### src/rtl/bin_to_bcd_if.sv
// Handshake bundle for bin_to_bcd: binary word in, packed BCD digits plus sign out.
// The master side is the producer of words and the consumer of results.
interface bin_to_bcd_if #(
    parameter int WIDTH  = 8,
    parameter int DIGITS = 3
);
    logic                  in_valid;
    logic                  in_ready;
    logic [WIDTH-1:0]      bin;
    logic                  out_valid;
    logic                  out_ready;
    logic [4*DIGITS-1:0]   bcd;
    logic                  neg;

    modport master (
        output in_valid, bin, out_ready,
        input  in_ready, out_valid, bcd, neg
    );

    modport slave (
        input  in_valid, bin, out_ready,
        output in_ready, out_valid, bcd, neg
    );
endinterface

### src/rtl/bin_to_bcd.sv
// Sequential double-dabble binary-to-BCD converter, one input bit per clock.
// Optional macro BIN_TO_BCD_SIGNED_EN: treat bin as two's complement and report the sign on neg.
//
// state   | meaning
// S_IDLE  | ready for a word; bcd/neg hold the previous result
// S_SHIFT | one add-3/shift iteration per cycle, WIDTH iterations in total
// S_DONE  | result presented until out_ready
module bin_to_bcd #(
    parameter int WIDTH  = 8,
    parameter int DIGITS = 3
) (
    input  logic          clk,
    input  logic          rst,
    bin_to_bcd_if.slave   bus
);
    localparam int CW = $clog2(WIDTH + 1);
    localparam int DW = 4 * DIGITS;

    function automatic bit f_digits_ok();
        longint unsigned p;
        longint unsigned lim;
        p = 64'd1;
`ifdef BIN_TO_BCD_SIGNED_EN
        lim = 64'd1 << (WIDTH - 1);
`else
        lim = (64'd1 << WIDTH) - 64'd1;
`endif
        if (DIGITS >= 19) return 1'b1;
        for (int i = 0; i < DIGITS; i++) p = p * 64'd10;
        return p > lim;
    endfunction

    generate
        if (WIDTH < 2 || WIDTH > 32) begin : g_bad_width
            $error("bin_to_bcd: WIDTH must be in 2..32");
        end
        if (DIGITS < 1 || !f_digits_ok()) begin : g_bad_digits
            $error("bin_to_bcd: DIGITS too small for WIDTH");
        end
    endgenerate

    typedef enum logic [1:0] {
        S_IDLE  = 2'd0,
        S_SHIFT = 2'd1,
        S_DONE  = 2'd2
    } state_t;

    state_t              r_state;
    state_t              w_nxt;
    logic [CW-1:0]       r_cnt;
    logic [WIDTH-1:0]    r_bin;
    logic [DW-1:0]       r_dig;
    logic                r_sign;
    logic [DW-1:0]       r_bcd;
    logic                r_neg;
    logic                r_in_ready;
    logic                r_out_valid;

    logic                w_last;
    logic [DW-1:0]       w_adj;
    logic [DW+WIDTH-1:0] w_cat;
    logic [WIDTH-1:0]    w_mag;
    logic                w_sign;

    assign w_last = (r_cnt == CW'(WIDTH - 1));

`ifdef BIN_TO_BCD_SIGNED_EN
    // Negating the most negative value wraps to itself, which read as unsigned is the right magnitude.
    assign w_sign = bus.bin[WIDTH-1];
    assign w_mag  = w_sign ? -bus.bin : bus.bin;
`else
    assign w_sign = 1'b0;
    assign w_mag  = bus.bin;
`endif

    always_comb begin
        w_adj = r_dig;
        for (int d = 0; d < DIGITS; d++) begin
            if (r_dig[4*d +: 4] >= 4'd5) w_adj[4*d +: 4] = r_dig[4*d +: 4] + 4'd3;
        end
    end

    assign w_cat = {w_adj, r_bin} << 1;

    always_comb begin
        w_nxt = r_state;
        case (r_state)
            S_IDLE:  if (bus.in_valid)  w_nxt = S_SHIFT;
            S_SHIFT: if (w_last)        w_nxt = S_DONE;
            S_DONE:  if (bus.out_ready) w_nxt = S_IDLE;
            default:                    w_nxt = S_IDLE;
        endcase
    end

    always_ff @(posedge clk or posedge rst) begin
        if (rst) begin
            r_state     <= S_IDLE;
            r_in_ready  <= 1'b1;
            r_out_valid <= 1'b0;
        end else begin
            r_state     <= w_nxt;
            r_in_ready  <= (w_nxt == S_IDLE);
            r_out_valid <= (w_nxt == S_DONE);
        end
    end

    always_ff @(posedge clk or posedge rst) begin
        if (rst) begin
            r_cnt  <= '0;
            r_bin  <= '0;
            r_dig  <= '0;
            r_sign <= 1'b0;
            r_bcd  <= '0;
            r_neg  <= 1'b0;
        end else begin
            case (r_state)
                S_IDLE: begin
                    if (bus.in_valid) begin
                        r_bin  <= w_mag;
                        r_dig  <= '0;
                        r_cnt  <= '0;
                        r_sign <= w_sign;
                    end
                end
                S_SHIFT: begin
                    r_dig <= w_cat[DW+WIDTH-1:WIDTH];
                    r_bin <= w_cat[WIDTH-1:0];
                    r_cnt <= r_cnt + CW'(1);
                    if (w_last) begin
                        r_bcd <= w_cat[DW+WIDTH-1:WIDTH];
                        r_neg <= r_sign;
                    end
                end
                default: ;
            endcase
        end
    end

    assign bus.in_ready  = r_in_ready;
    assign bus.out_valid = r_out_valid;
    assign bus.bcd       = r_bcd;
    assign bus.neg       = r_neg;
endmodule

### src/flat_wrapper.sv
// flat-port wrapper written by rule: the top's interface ports become plain ports
module bin_to_bcd_flat 
#(
    parameter int WIDTH  = 8,
    parameter int DIGITS = 3
)
  (clk, rst, bus_in_valid, bus_bin, bus_out_ready, bus_in_ready, bus_out_valid, bus_bcd, bus_neg);
  bin_to_bcd_if #(.WIDTH(WIDTH), .DIGITS(DIGITS)) bus_i ();
  input  logic clk;
  input  logic rst;
  input wire logic [$bits(bus_i.in_valid)-1:0] bus_in_valid;
  input wire logic [$bits(bus_i.bin)-1:0] bus_bin;
  input wire logic [$bits(bus_i.out_ready)-1:0] bus_out_ready;
  output wire logic [$bits(bus_i.in_ready)-1:0] bus_in_ready;
  output wire logic [$bits(bus_i.out_valid)-1:0] bus_out_valid;
  output wire logic [$bits(bus_i.bcd)-1:0] bus_bcd;
  output wire logic [$bits(bus_i.neg)-1:0] bus_neg;
  assign bus_i.in_valid = bus_in_valid;
  assign bus_i.bin = bus_bin;
  assign bus_i.out_ready = bus_out_ready;
  assign bus_in_ready = bus_i.in_ready;
  assign bus_out_valid = bus_i.out_valid;
  assign bus_bcd = bus_i.bcd;
  assign bus_neg = bus_i.neg;
  bin_to_bcd #(.WIDTH(WIDTH), .DIGITS(DIGITS)) u_core (.clk(clk), .rst(rst), .bus(bus_i));
endmodule
### config.mk
export PLATFORM = asap7
export DESIGN_NAME = bin_to_bcd_flat
export DESIGN_NICKNAME = d
export VERILOG_FILES = /design/src/rtl/bin_to_bcd_if.sv /design/src/rtl/bin_to_bcd.sv /design/src/flat_wrapper.sv
export SDC_FILE = /design/constraint.sdc
export NUM_CORES = 1
export LEC_CHECK = 0
export BUFFER_PORTS_ARGS = -buffer_cell BUFx4_ASAP7_75t_R
export CAP_MARGIN = 20
export CORE_AREA = 2.5 2.5 10.5 10.7
export CORNER = TC
export CTS_CLUSTER_SIZE = 25
export DETAILED_ROUTE_END_ITERATION = 16
export DIE_AREA = 0 0 13 13.2
export HOLD_SLACK_MARGIN = 15.0
export PLACE_DENSITY = 0.65
export SYNTH_ARGS = -nofsm -noshare
export SYNTH_HDL_FRONTEND = slang
export SYNTH_SLANG_ARGS = --single-unit
### constraint.sdc
# times in ps, capacitances in fF
create_clock -name clk -period 350 [get_ports clk]
set_clock_uncertainty 15 [all_clocks]
set_input_delay 35 -clock clk [delete_from_list [all_inputs] [get_ports clk]]
set_output_delay 35 -clock clk [all_outputs]
set_load 2 [all_outputs]
# After elaboration in Yosys (flattened, before gate mapping)
# Cells that the tools add are included.
# op_classes
n_addsub	4
order_cmp	3
eq_ne	5
n_mux	13
reduce_logical	5
# ops
operator	count
$pmux W12 S2	1
$pmux W8 S2	1
$ge A4 B3 Y1 const B	3
$mux W12	1
$mux W4	3
$add A4 B2 Y4 const B	2
$mux W8	1
$pmux W4 S2	1
$mux W2	3
$pmux W2 S3	1
$add A4 B1 Y4 const B	1
$eq A2 B2 Y1 const B	2
$eq A4 B3 Y1 const B	1
$logic_not A2 Y1	2
$reduce_and A2 Y1	2
$add A3 B2 Y3 const B	1
$mux W3	1
$eq A2 B1 Y1 const B	1
$ne A2 B2 Y1 const B	1
$reduce_bool A2 Y1	1
# word_totals
regBits	40
in_bits	12

# Depth between registers and ports, before layout
# Gate-level depths: netlist of the first run.
# depth
ltp_word	4
depth_mapped	5
ltp_nobuf	4

# Worst setup path before layout of the first run
# Ideal clock, no wire load.
# synth_timing
kind	reg2reg
startpoint	reg u_core.r_cnt[1]
endpoint	reg u_core.r_bcd[10] (netlist: u_core.bus.bcd[10])
setup_time_ps	24.9
arrival_time_ps	213.3
t_required_ps	310.1
slack_ps	96.8
path_stages_with_launch	6
n_path_buf	1
synth_period_minus_slack_ps	253.2
cell_sequence	DFFASRHQNx1 -> OR3x1 -> OR4x2 -> BUFx6f -> AND2x4 -> AOI21x1
# synth_via
elab_chain_cells	2
# synth_lines
element	line	rtl
start, declared	bin_to_bcd.sv:50	logic [CW-1:0] r_cnt;
start signal, assigned	bin_to_bcd.sv:128	r_cnt <= r_cnt + CW'(1);
$eq A4 B3 Y1	bin_to_bcd.sv:65	assign w_last = (r_cnt == CW'(WIDTH - 1));
$reduce_and A2 Y1 (no source line)	-	
end signal, assigned	bin_to_bcd.sv:130	r_bcd <= w_cat[DW+WIDTH-1:WIDTH];
end, declared	bin_to_bcd.sv:54	logic [DW-1:0] r_bcd;
# No other way between the ends.
# A chain may end at the register's enable or synchronous reset.

# Worst setup path in the final report of the first run
# layout_timing
startpoint	reg u_core.r_cnt[1]
endpoint	reg u_core.r_bcd[2] (netlist: u_core.bus.bcd[2])
# Same word-level chain as after synthesis.

==> impl_metrics.ini, run 1 <==
[critical_path]
endpoint_kind = flop
rrSetupSlack_ps = 76
crit_type = reg -> reg
cp_cell_sequence = OR3x1 -> OR4x2 -> AND2x2 -> AOI21x1
cp.required_ps = 369
critical_path.slowest_cell = DFFASRHQNx1
start_kind = flop
arrival_ps = 293
cp_max_fo = 13
max_stage_delay_ps = 76

[die]
die_h_microns = 13.2
start_util = 0.470
core_area_sq_um = 62.2
num_rows = 29
die_area_sq_um = 172
die_w_microns = 13
ios = 27

[grt]
grt-ovfl-total = 0
grt_max_degree = 21
grt_usage = 0.0416
grt_pass1_vias = 1898
grt_pass1_wl_microns = 930

[finish]
fin_util = 0.591
multi_input_area_sq_um = 12.1
final_nets = 291
drive_above_1_share = 0.314
ff_latch_area_sq_um = 14.8
num-fill-cells = 342
syn_to_final_growth_pct = 25.7
insertedDiodeCount = 0

[status]
status = finished clean

[timing]
maxSlewViolCount = 0
rsz0062_at_grt = false
fmax_mhz = 3650
setup_tns_ps = 0
period_share = 0.782
setup_viol = 0
hold_viol = 0
worstMarginPinSlew_ps = 171
slew_headroom = 0.467
period_needed_ps = 274

[clocking]
clock_latency_ps = 54
cts_tree = done
clockBufferDepth = 2
numCtsBuffers = 5
h-tree-depth = 2
numClockSinks = 39
cts-root-buf = BUFx2
path_clk_slew_ps = 35
cts_resized = 0

[synthesis]
yosysSeqAreaShare = 0.506
synth_fa_ha_area_frac = 0
yosys.area_share.simple = 0.144
syn_avg_cell_area_sq_um = 0.147
yosysTopAreaCell = DFFASRHQNx1
synth_compound_area_frac = 0.260
yosys_warnings = 1
synthXorXnorAreaFrac = 0.0110
syn_inst = 199
netlist_area_sq_um = 29.2
synth_comb_area_leader = compound AO/OA/AOI/OAI gates
yosys_most_used_dff = DFFASRHQNx1
ys_types = 26
synth_top_cells_by_count = DFFASRHQNx1 (39), INVx1 (31), AO21x1 (18)
synth_area_leaders = DFFASRHQNx1 (51%), AOI21x1 (5.6%), OAI22x1 (5.5%)
yosysMostFrequentCell = DFFASRHQNx1
yosysTopAreaCellShare = 0.506
synth-seq-cells = 39
async_flop_share = 1.00

[placement]
finalWeightedCongestion = 0.539
io_buffer_count = 25
dp_hpwl_microns = 425

[power]
cellPowerDensity_nw_per_um2 = 20500
p_leak_nw = 23.9
vdd_ir_drop_max_v = 0.00350

[routing]
first_pass_iters = 4
drtIter0Drc = 49
wirelength_microns = 557
post_drt_wl_per_cell_microns = 1.65
via_per_inst = 5.94
routed-via-count = 2008
antenna_left = 0
drc = 0

[job]
max_cap_viol_count = 0

[min_path]
hold_class = in -> reg
==> cells in the final DEF (no fill, tap or decap), drive strengths merged, types with 3 or more instances in the layout <==
cell and instances:
AND3 3, BUF 51, OA21 9, OR3 10
TIEHI 39, DFFASRHQN 39, OA211 12, AO21 18
NOR2 6, INV 34, AOI21 14, AND4 4
NAND2 11, OAI21 3, AND2 8, OAI22 11
==> state kept, by name, indices dropped and copies added (netlist names) <==
| register | flops |
|---|---|
| u_core.bus.bcd | 12 |
| u_core.r_dig | 12 |
| u_core.r_bin | 8 |
| u_core.r_cnt | 4 |
| u_core.bus.in_ready | 1 |
| u_core.bus.out_valid | 1 |
| u_core.r_state | 1 |
==> metrics by stage <==
| step | worst slack (ps) | hold slack (ps) | power, mW | std cells | cell area [sq um] |
|---|---|---|---|---|---|
| floorplan | 96.8 | 31.3 | 0.600 | 237 | 30.9 |
| global placement | 82.1 | 41.3 | 0.678 | 318 | 35.1 |
| detailed placement | 77.4 | 42.2 | 0.681 | 318 | 35.1 |
| CTS | 74.0 | 15.8 | 0.762 | 338 | 36.7 |
| global route | 65.0 | 15.8 | 0.790 | 338 | 36.7 |
| finish | 76.1 | 18.6 | 0.754 | 338 | 36.7 |
==> final cells by class <==
type                    instances  share of cell area
flip-flops and latches         39               0.402
clock inverters                 1             0.00198
inverters                      33              0.0401
well taps                      58              0.0460
tie cells                      40              0.0476
repair buffers                 44               0.112
clock buffers                   7              0.0202
multi-input cells             116               0.330
==> per-layer routing <==
layer | share of wire | global-route usage | wire, microns
M5 | 0.045 | 0.0160 | 25
M4 | 0.075 | 0.0174 | 42
M3 | 0.49 | 0.0795 | 274
M7 | 0 | 0 | 0
M6 | 0 | 0 | 0
M2 | 0.39 | 0.0906 | 215
==> worst max-delay path: cells and delay by family, from the launching register on <==
family	cells	cell delay, ps
simple gates	3	148
compound gates	1	12
flops	1	76
==> kinds of logic (layout without fill, tap and decap cells) <==
logic type | Yosys count | in the layout
compound gates | 68 | 68
simple gates | 46 | 46
buf+inv | 42 | 85
flops | 39 | 39
other cells | 2 | 40
xor+xnor | 2 | 2
==> report_power, final <==
| group | switching [mW] | internal, mW | total [mW] |
|---|---|---|---|
| Sequential | 0.0621 | 0.213 | 0.275 |
| Clock | 0.0426 | 0.0372 | 0.0798 |
| Combinational | 0.194 | 0.206 | 0.399 |
==> timing repair <==
| item | 4_1_cts | 5_1_grt |
|---|---|---|
| hold endpoints to repair | 27 | 0 |
| hold buffers | 12 | 0 |
| setup buffers | 0 | 0 |
==> path summary, 6_finish.rpt <==
kind / depth (start not counted) / end / start
min in group asynchronous: 3 / u_core.r_dig[10] / rst
worst max-delay path: 4 / u_core.bus.bcd[2] / u_core.r_cnt[1]
max in group asynchronous: 4 / u_core.bus.bcd[3] / rst
worst max register to register: 4 / u_core.bus.bcd[2] / u_core.r_cnt[1]
worst min-delay path: 3 / u_core.r_dig[1] / bus_in_valid
worst min register to register: 1 / u_core.r_bin[6] / u_core.r_bin[6]
Power figures use the tool's default switching activity.
==> run 2, diff against run 1 <==
- clock period: 350 -> 271 ps (I/O delays scaled with it)
==> impl_metrics.ini, run 2 (synthesized netlist as in run 1, its figures left out) <==
[critical_path]
crit_type = reg -> reg
reg2reg_depth = 5
cp_max_fo = 6
setup.worst_path.end = u_core.bus.bcd[4]
arrival_ps = 279
endpoint_kind = flop
rrSetupSlack_ps = 14
crit_start = u_core.r_cnt[2]
start_kind = flop
r2r_end = u_core.bus.bcd[4]
rr_startpoint = u_core.r_cnt[2]
cp.required_ps = 293

[placement]
finalWeightedCongestion = 0.544
dpl-instance-area_sq_um = 36.0
place_ws_ps = 6.37
io_buffer_count = 25
dp_hpwl_microns = 433

[power]
p_leak_nw = 26.9
p_total_mw = 1.02
cellPowerDensity_nw_per_um2 = 26200
vdd_ir_drop_max_v = 0.00595

[die]
die_h_microns = 13.2
core_area_sq_um = 62.2
num_rows = 29
die_w_microns = 13
die_area_sq_um = 172
start_util = 0.470
ios = 27

[finish]
drive_above_1_share = 0.368
insertedDiodeCount = 0
final_area_sq_um = 38.8
final_nets = 313
layout_common_cells = DFFASRHQNx1 (39), TIEHIx1 (39), INVx1 (31)
syn_to_final_growth_pct = 32.6
fin_util = 0.624

[timing]
maxSlewViolCount = 0
period_needed_ps = 257
hold_viol = 0
worstMarginPinSlew_ps = 118
final.setup.worst_slack_ps = 14.2
rsz0062_at_grt = false
setup_viol = 0
fmax_mhz = 3890
period_share = 0.948
setup_tns_ps = 0
slew_headroom = 0.633

[clocking]
h-tree-depth = 2
path_clk_slew_ps = 38
clock_latency_ps = 54
cts-root-buf = BUFx2
clockBufferDepth = 2
numCtsBuffers = 5
numClockSinks = 39
cts_tree = done

[status]
status = finished clean

[grt]
grt_usage = 0.0438
grt_pass1_vias = 2059
grt_pass1_wl_microns = 982
grt-ovfl-total = 0
grt_max_degree = 40

[routing]
via_per_inst = 6.03
first_pass_iters = 4
antenna_left = 0
routed-via-count = 2169
wirelength_microns = 592
drtIter0Drc = 53
post_drt_wl_per_cell_microns = 1.64
drc = 0

[job]
max_cap_viol_count = 0

[min_path]
hold_class = in -> async
[run 2: cell count changes in the layout (fill, tap and decap cells not counted)]
cell | previous run | this run
INVx3 | 1 | 0
BUFx2 | 17 | 26
AND5x2 | 0 | 1
BUFx10 | 1 | 0
INVx4 | 0 | 1
BUFx3 | 6 | 18
BUFx6f | 1 | 2
BUFx8 | 1 | 2
AND5x1 | 1 | 0
[run 2: layer usage]
metal | part of all wire | wire, microns | track usage | vias up
M7 | 0 | 0 | 0 | -
M6 | 0 | 0 | 0 | 0
M3 | 0.50 | 296 | 0.0859 | 114
M4 | 0.10 | 62 | 0.0207 | 22
M5 | 0.039 | 23 | 0.0141 | 0
M2 | 0.35 | 210 | 0.0930 | 1199
M1 | - | - | - | 834
[run 2: worst min path at each step]
stage	startpoint	to	slack, ps	depth (start not counted)
2_1_floorplan	bus_out_ready	u_core.bus.out_valid	23	2
3_3_place_gp	u_core.r_bin[6]	u_core.r_bin[6]	41	1
3_5_place_dp	u_core.r_bin[6]	u_core.r_bin[6]	42	1
4_1_cts	bus_bin[5]	u_core.r_bin[5]	16	5
5_1_grt	bus_bin[4]	u_core.r_bin[4]	15	5
6_report	rst	u_core.bus.bcd[9]	15	4
[run 2: final cells by class]
type | count | area, sq um
Fill cell | 355 | 23.4
Inverter | 33 | 1.47
Tie cell | 40 | 1.75
Sequential cell | 39 | 14.8
Timing Repair Buffer | 66 | 5.95
Tap cell | 58 | 1.69
Clock inverter | 1 | 0.0875
Clock buffer | 7 | 0.714
Multi-Input combinational cell | 116 | 12.3
[run 2: per-stage QoR]
stage / cells / hold slack, ps
finish: 360 / 14.7
global placement: 329 / 41.3
global route: 360 / 15.4
floorplan: 237 / 23.4
CTS: 356 / 15.5
detailed placement: 329 / 42.2
[run 2: what timing repair did]
item	4_1_cts	5_1_grt
setup buffers	0	2
endpoints found under the hold margin	55	2
hold buffers	19	2
endpoints found under the setup margin	0	1
gates resized for setup	0	1
[run 2: worst max-delay path, cell delays in order, from the launching register on]
cell,delay (ps)
DFFASRHQNx1,72
OR3x1,40
OR4x2,54
BUFx3,30
NOR2x1,13
AO21x1,16
[run 2: where the power goes]
group / leakage, nW / switching [mW] / internal (mW)
Clock: 0.921 / 0.0563 / 0.0452
Sequential: 6.60 / 0.0691 / 0.275
Combinational: 19.4 / 0.274 / 0.297
Total: 26.9 / 0.399 / 0.617
==> run 3, diff against run 2 <==
- CORE_AREA: 2.5 2.5 10.5 10.7 -> 2.5 2.5 10.4 10.6
- DIE_AREA: 0 0 13 13.2 -> 0 0 12.9 13.1
- PLACE_DENSITY: 0.65 -> 0.67
==> impl_metrics.ini, run 3 (synthesized netlist as in run 1, its figures left out) <==
[critical_path]
critical_path.slowest_cell = DFFASRHQNx1
cp_max_fo = 10
arrival_ps = 287
cp_cell_sequence = OR3x1 -> OR4x2 -> BUFx3 -> AOI21x1
max_stage_delay_ps = 78
endpoint_kind = flop
crit_type = reg -> reg
start_kind = flop
cp.required_ps = 293

[timing]
period_needed_ps = 265
hold_ws_ps = 17.1
rsz0062_at_grt = false
setup_viol = 0
setup_tns_ps = 0
fmax_mhz = 3780
slew_headroom = 0.738
hold_viol = 0
period_share = 0.976
maxSlewViolCount = 0
worstMarginPinSlew_ps = 84.0

[routing]
first_pass_iters = 3
antenna_left = 0
drc = 0
drtIter0Drc = 46
post_drt_wl_per_cell_microns = 1.62
wirelength_microns = 580
routed-via-count = 2108
via_per_inst = 5.90

[die]
die_w_microns = 12.9
die_h_microns = 13.1
num_rows = 29
die_area_sq_um = 169
core_area_sq_um = 61.3
start_util = 0.477
ios = 27

[grt]
grt_pass1_vias = 1996
grt-ovfl-total = 0
grt_max_degree = 24
grt_pass1_wl_microns = 966
grt_usage = 0.0440

[clocking]
clock_latency_ps = 54
cts_tree = done
clockBufferDepth = 2
cts_resized = 0
cts-root-buf = BUFx2
numClockSinks = 39
h-tree-depth = 2
path_clk_slew_ps = 38
numCtsBuffers = 5

[power]
internal_power_mw = 0.594
combPwrFrac = 0.547
cellPowerDensity_nw_per_um2 = 25900
vdd_ir_drop_max_v = 0.00551
switching_power_mw = 0.396
power.share.sequential = 0.354
sw_frac_of_total = 0.400
p_leak_nw = 26.3
clock_power_share = 0.099

[finish]
layout_common_cells = DFFASRHQNx1 (39), TIEHIx1 (39), INVx1 (31)
final_area_sq_um = 38.2
fin_util = 0.624
insertedDiodeCount = 0
final_cells = 357
num-fill-cells = 359
drive_above_1_share = 0.358
final_nets = 310
syn_to_final_growth_pct = 30.8

[placement]
finalWeightedCongestion = 0.549
dp_hpwl_microns = 427
place_inst = 324
dpl-instance-area_sq_um = 35.6
io_buffer_count = 25

[status]
status = finished clean

[min_path]
hold_class = in -> reg

[job]
max_cap_viol_count = 0
==> run 3: timing repair <==
| item | CTS | global route |
|---|---|---|
| endpoints found under the setup margin | 1 | 0 |
| hold buffers | 23 | 0 |
| setup buffers | 2 | 0 |
| endpoints found under the hold margin | 55 | 0 |
==> run 3: cell type report <==
class / count / area, sq um / share of cell area
Tie cell: 40 / 1.75 / 0.0458
Tap cell: 58 / 1.69 / 0.0442
Clock buffer: 6 / 0.569 / 0.0149
Sequential cell: 39 / 14.8 / 0.387
Inverter: 33 / 1.47 / 0.0385
Timing Repair Buffer: 63 / 5.66 / 0.148
Multi-Input combinational cell: 116 / 12.1 / 0.317
Clock inverter: 2 / 0.175 / 0.00458
==> run 3: metrics by stage <==
| step | power [mW] | setup slack (ps) |
|---|---|---|
| CTS | 0.997 | 5.59 |
| detailed placement | 0.891 | 9.27 |
| finish | 0.990 | 6.42 |
| floorplan | 0.775 | 17.8 |
| global placement | 0.888 | 12.9 |
| global route | 1.03 | 0.692 |
==> run 3: critical path: cells and delay by family (launching register included) <==
kind / cells / cell delay, ps
buf+inv: 1 / 33
flops: 1 / 78
compound gates: 1 / 12
simple gates: 2 / 109
==> run 3: routing by layer <==
layer	global-route usage	routed length [microns]	up-vias
M1	-	-	828
M2	0.0949	220	1154
M3	0.0862	281	99
M4	0.0191	49	27
M5	0.0147	28	0
M6	0	0	0
M7	0	0	-
==> run 3: final timing paths <==
| path | depth (start not counted) | slack (ps) | from | to |
|---|---|---|---|---|
| max in group asynchronous | 5 | 171 | rst | u_core.bus.in_ready |
| setup / recovery | 4 | 6 | u_core.r_cnt[1] | u_core.bus.bcd[5] |
| hold reg to reg | 1 | 39 | u_core.r_bin[6] | u_core.r_bin[6] |
| setup reg to reg | 4 | 6 | u_core.r_cnt[1] | u_core.bus.bcd[5] |
| min in group asynchronous | 5 | 19 | rst | u_core.r_bin[0] |
| hold / removal | 5 | 17 | bus_bin[3] | u_core.r_bin[3] |
==> run 3: power groups by stage <==
stage / combinational, mW / clock, mW / sequential, mW
after detailed placement: 0.532 / 0 / 0.359
final: 0.542 / 0.0977 / 0.351
after global routing: 0.571 / 0.105 / 0.357
after floorplan: 0.425 / 0 / 0.350
after global placement: 0.531 / 0 / 0.358
after CTS: 0.546 / 0.0997 / 0.351
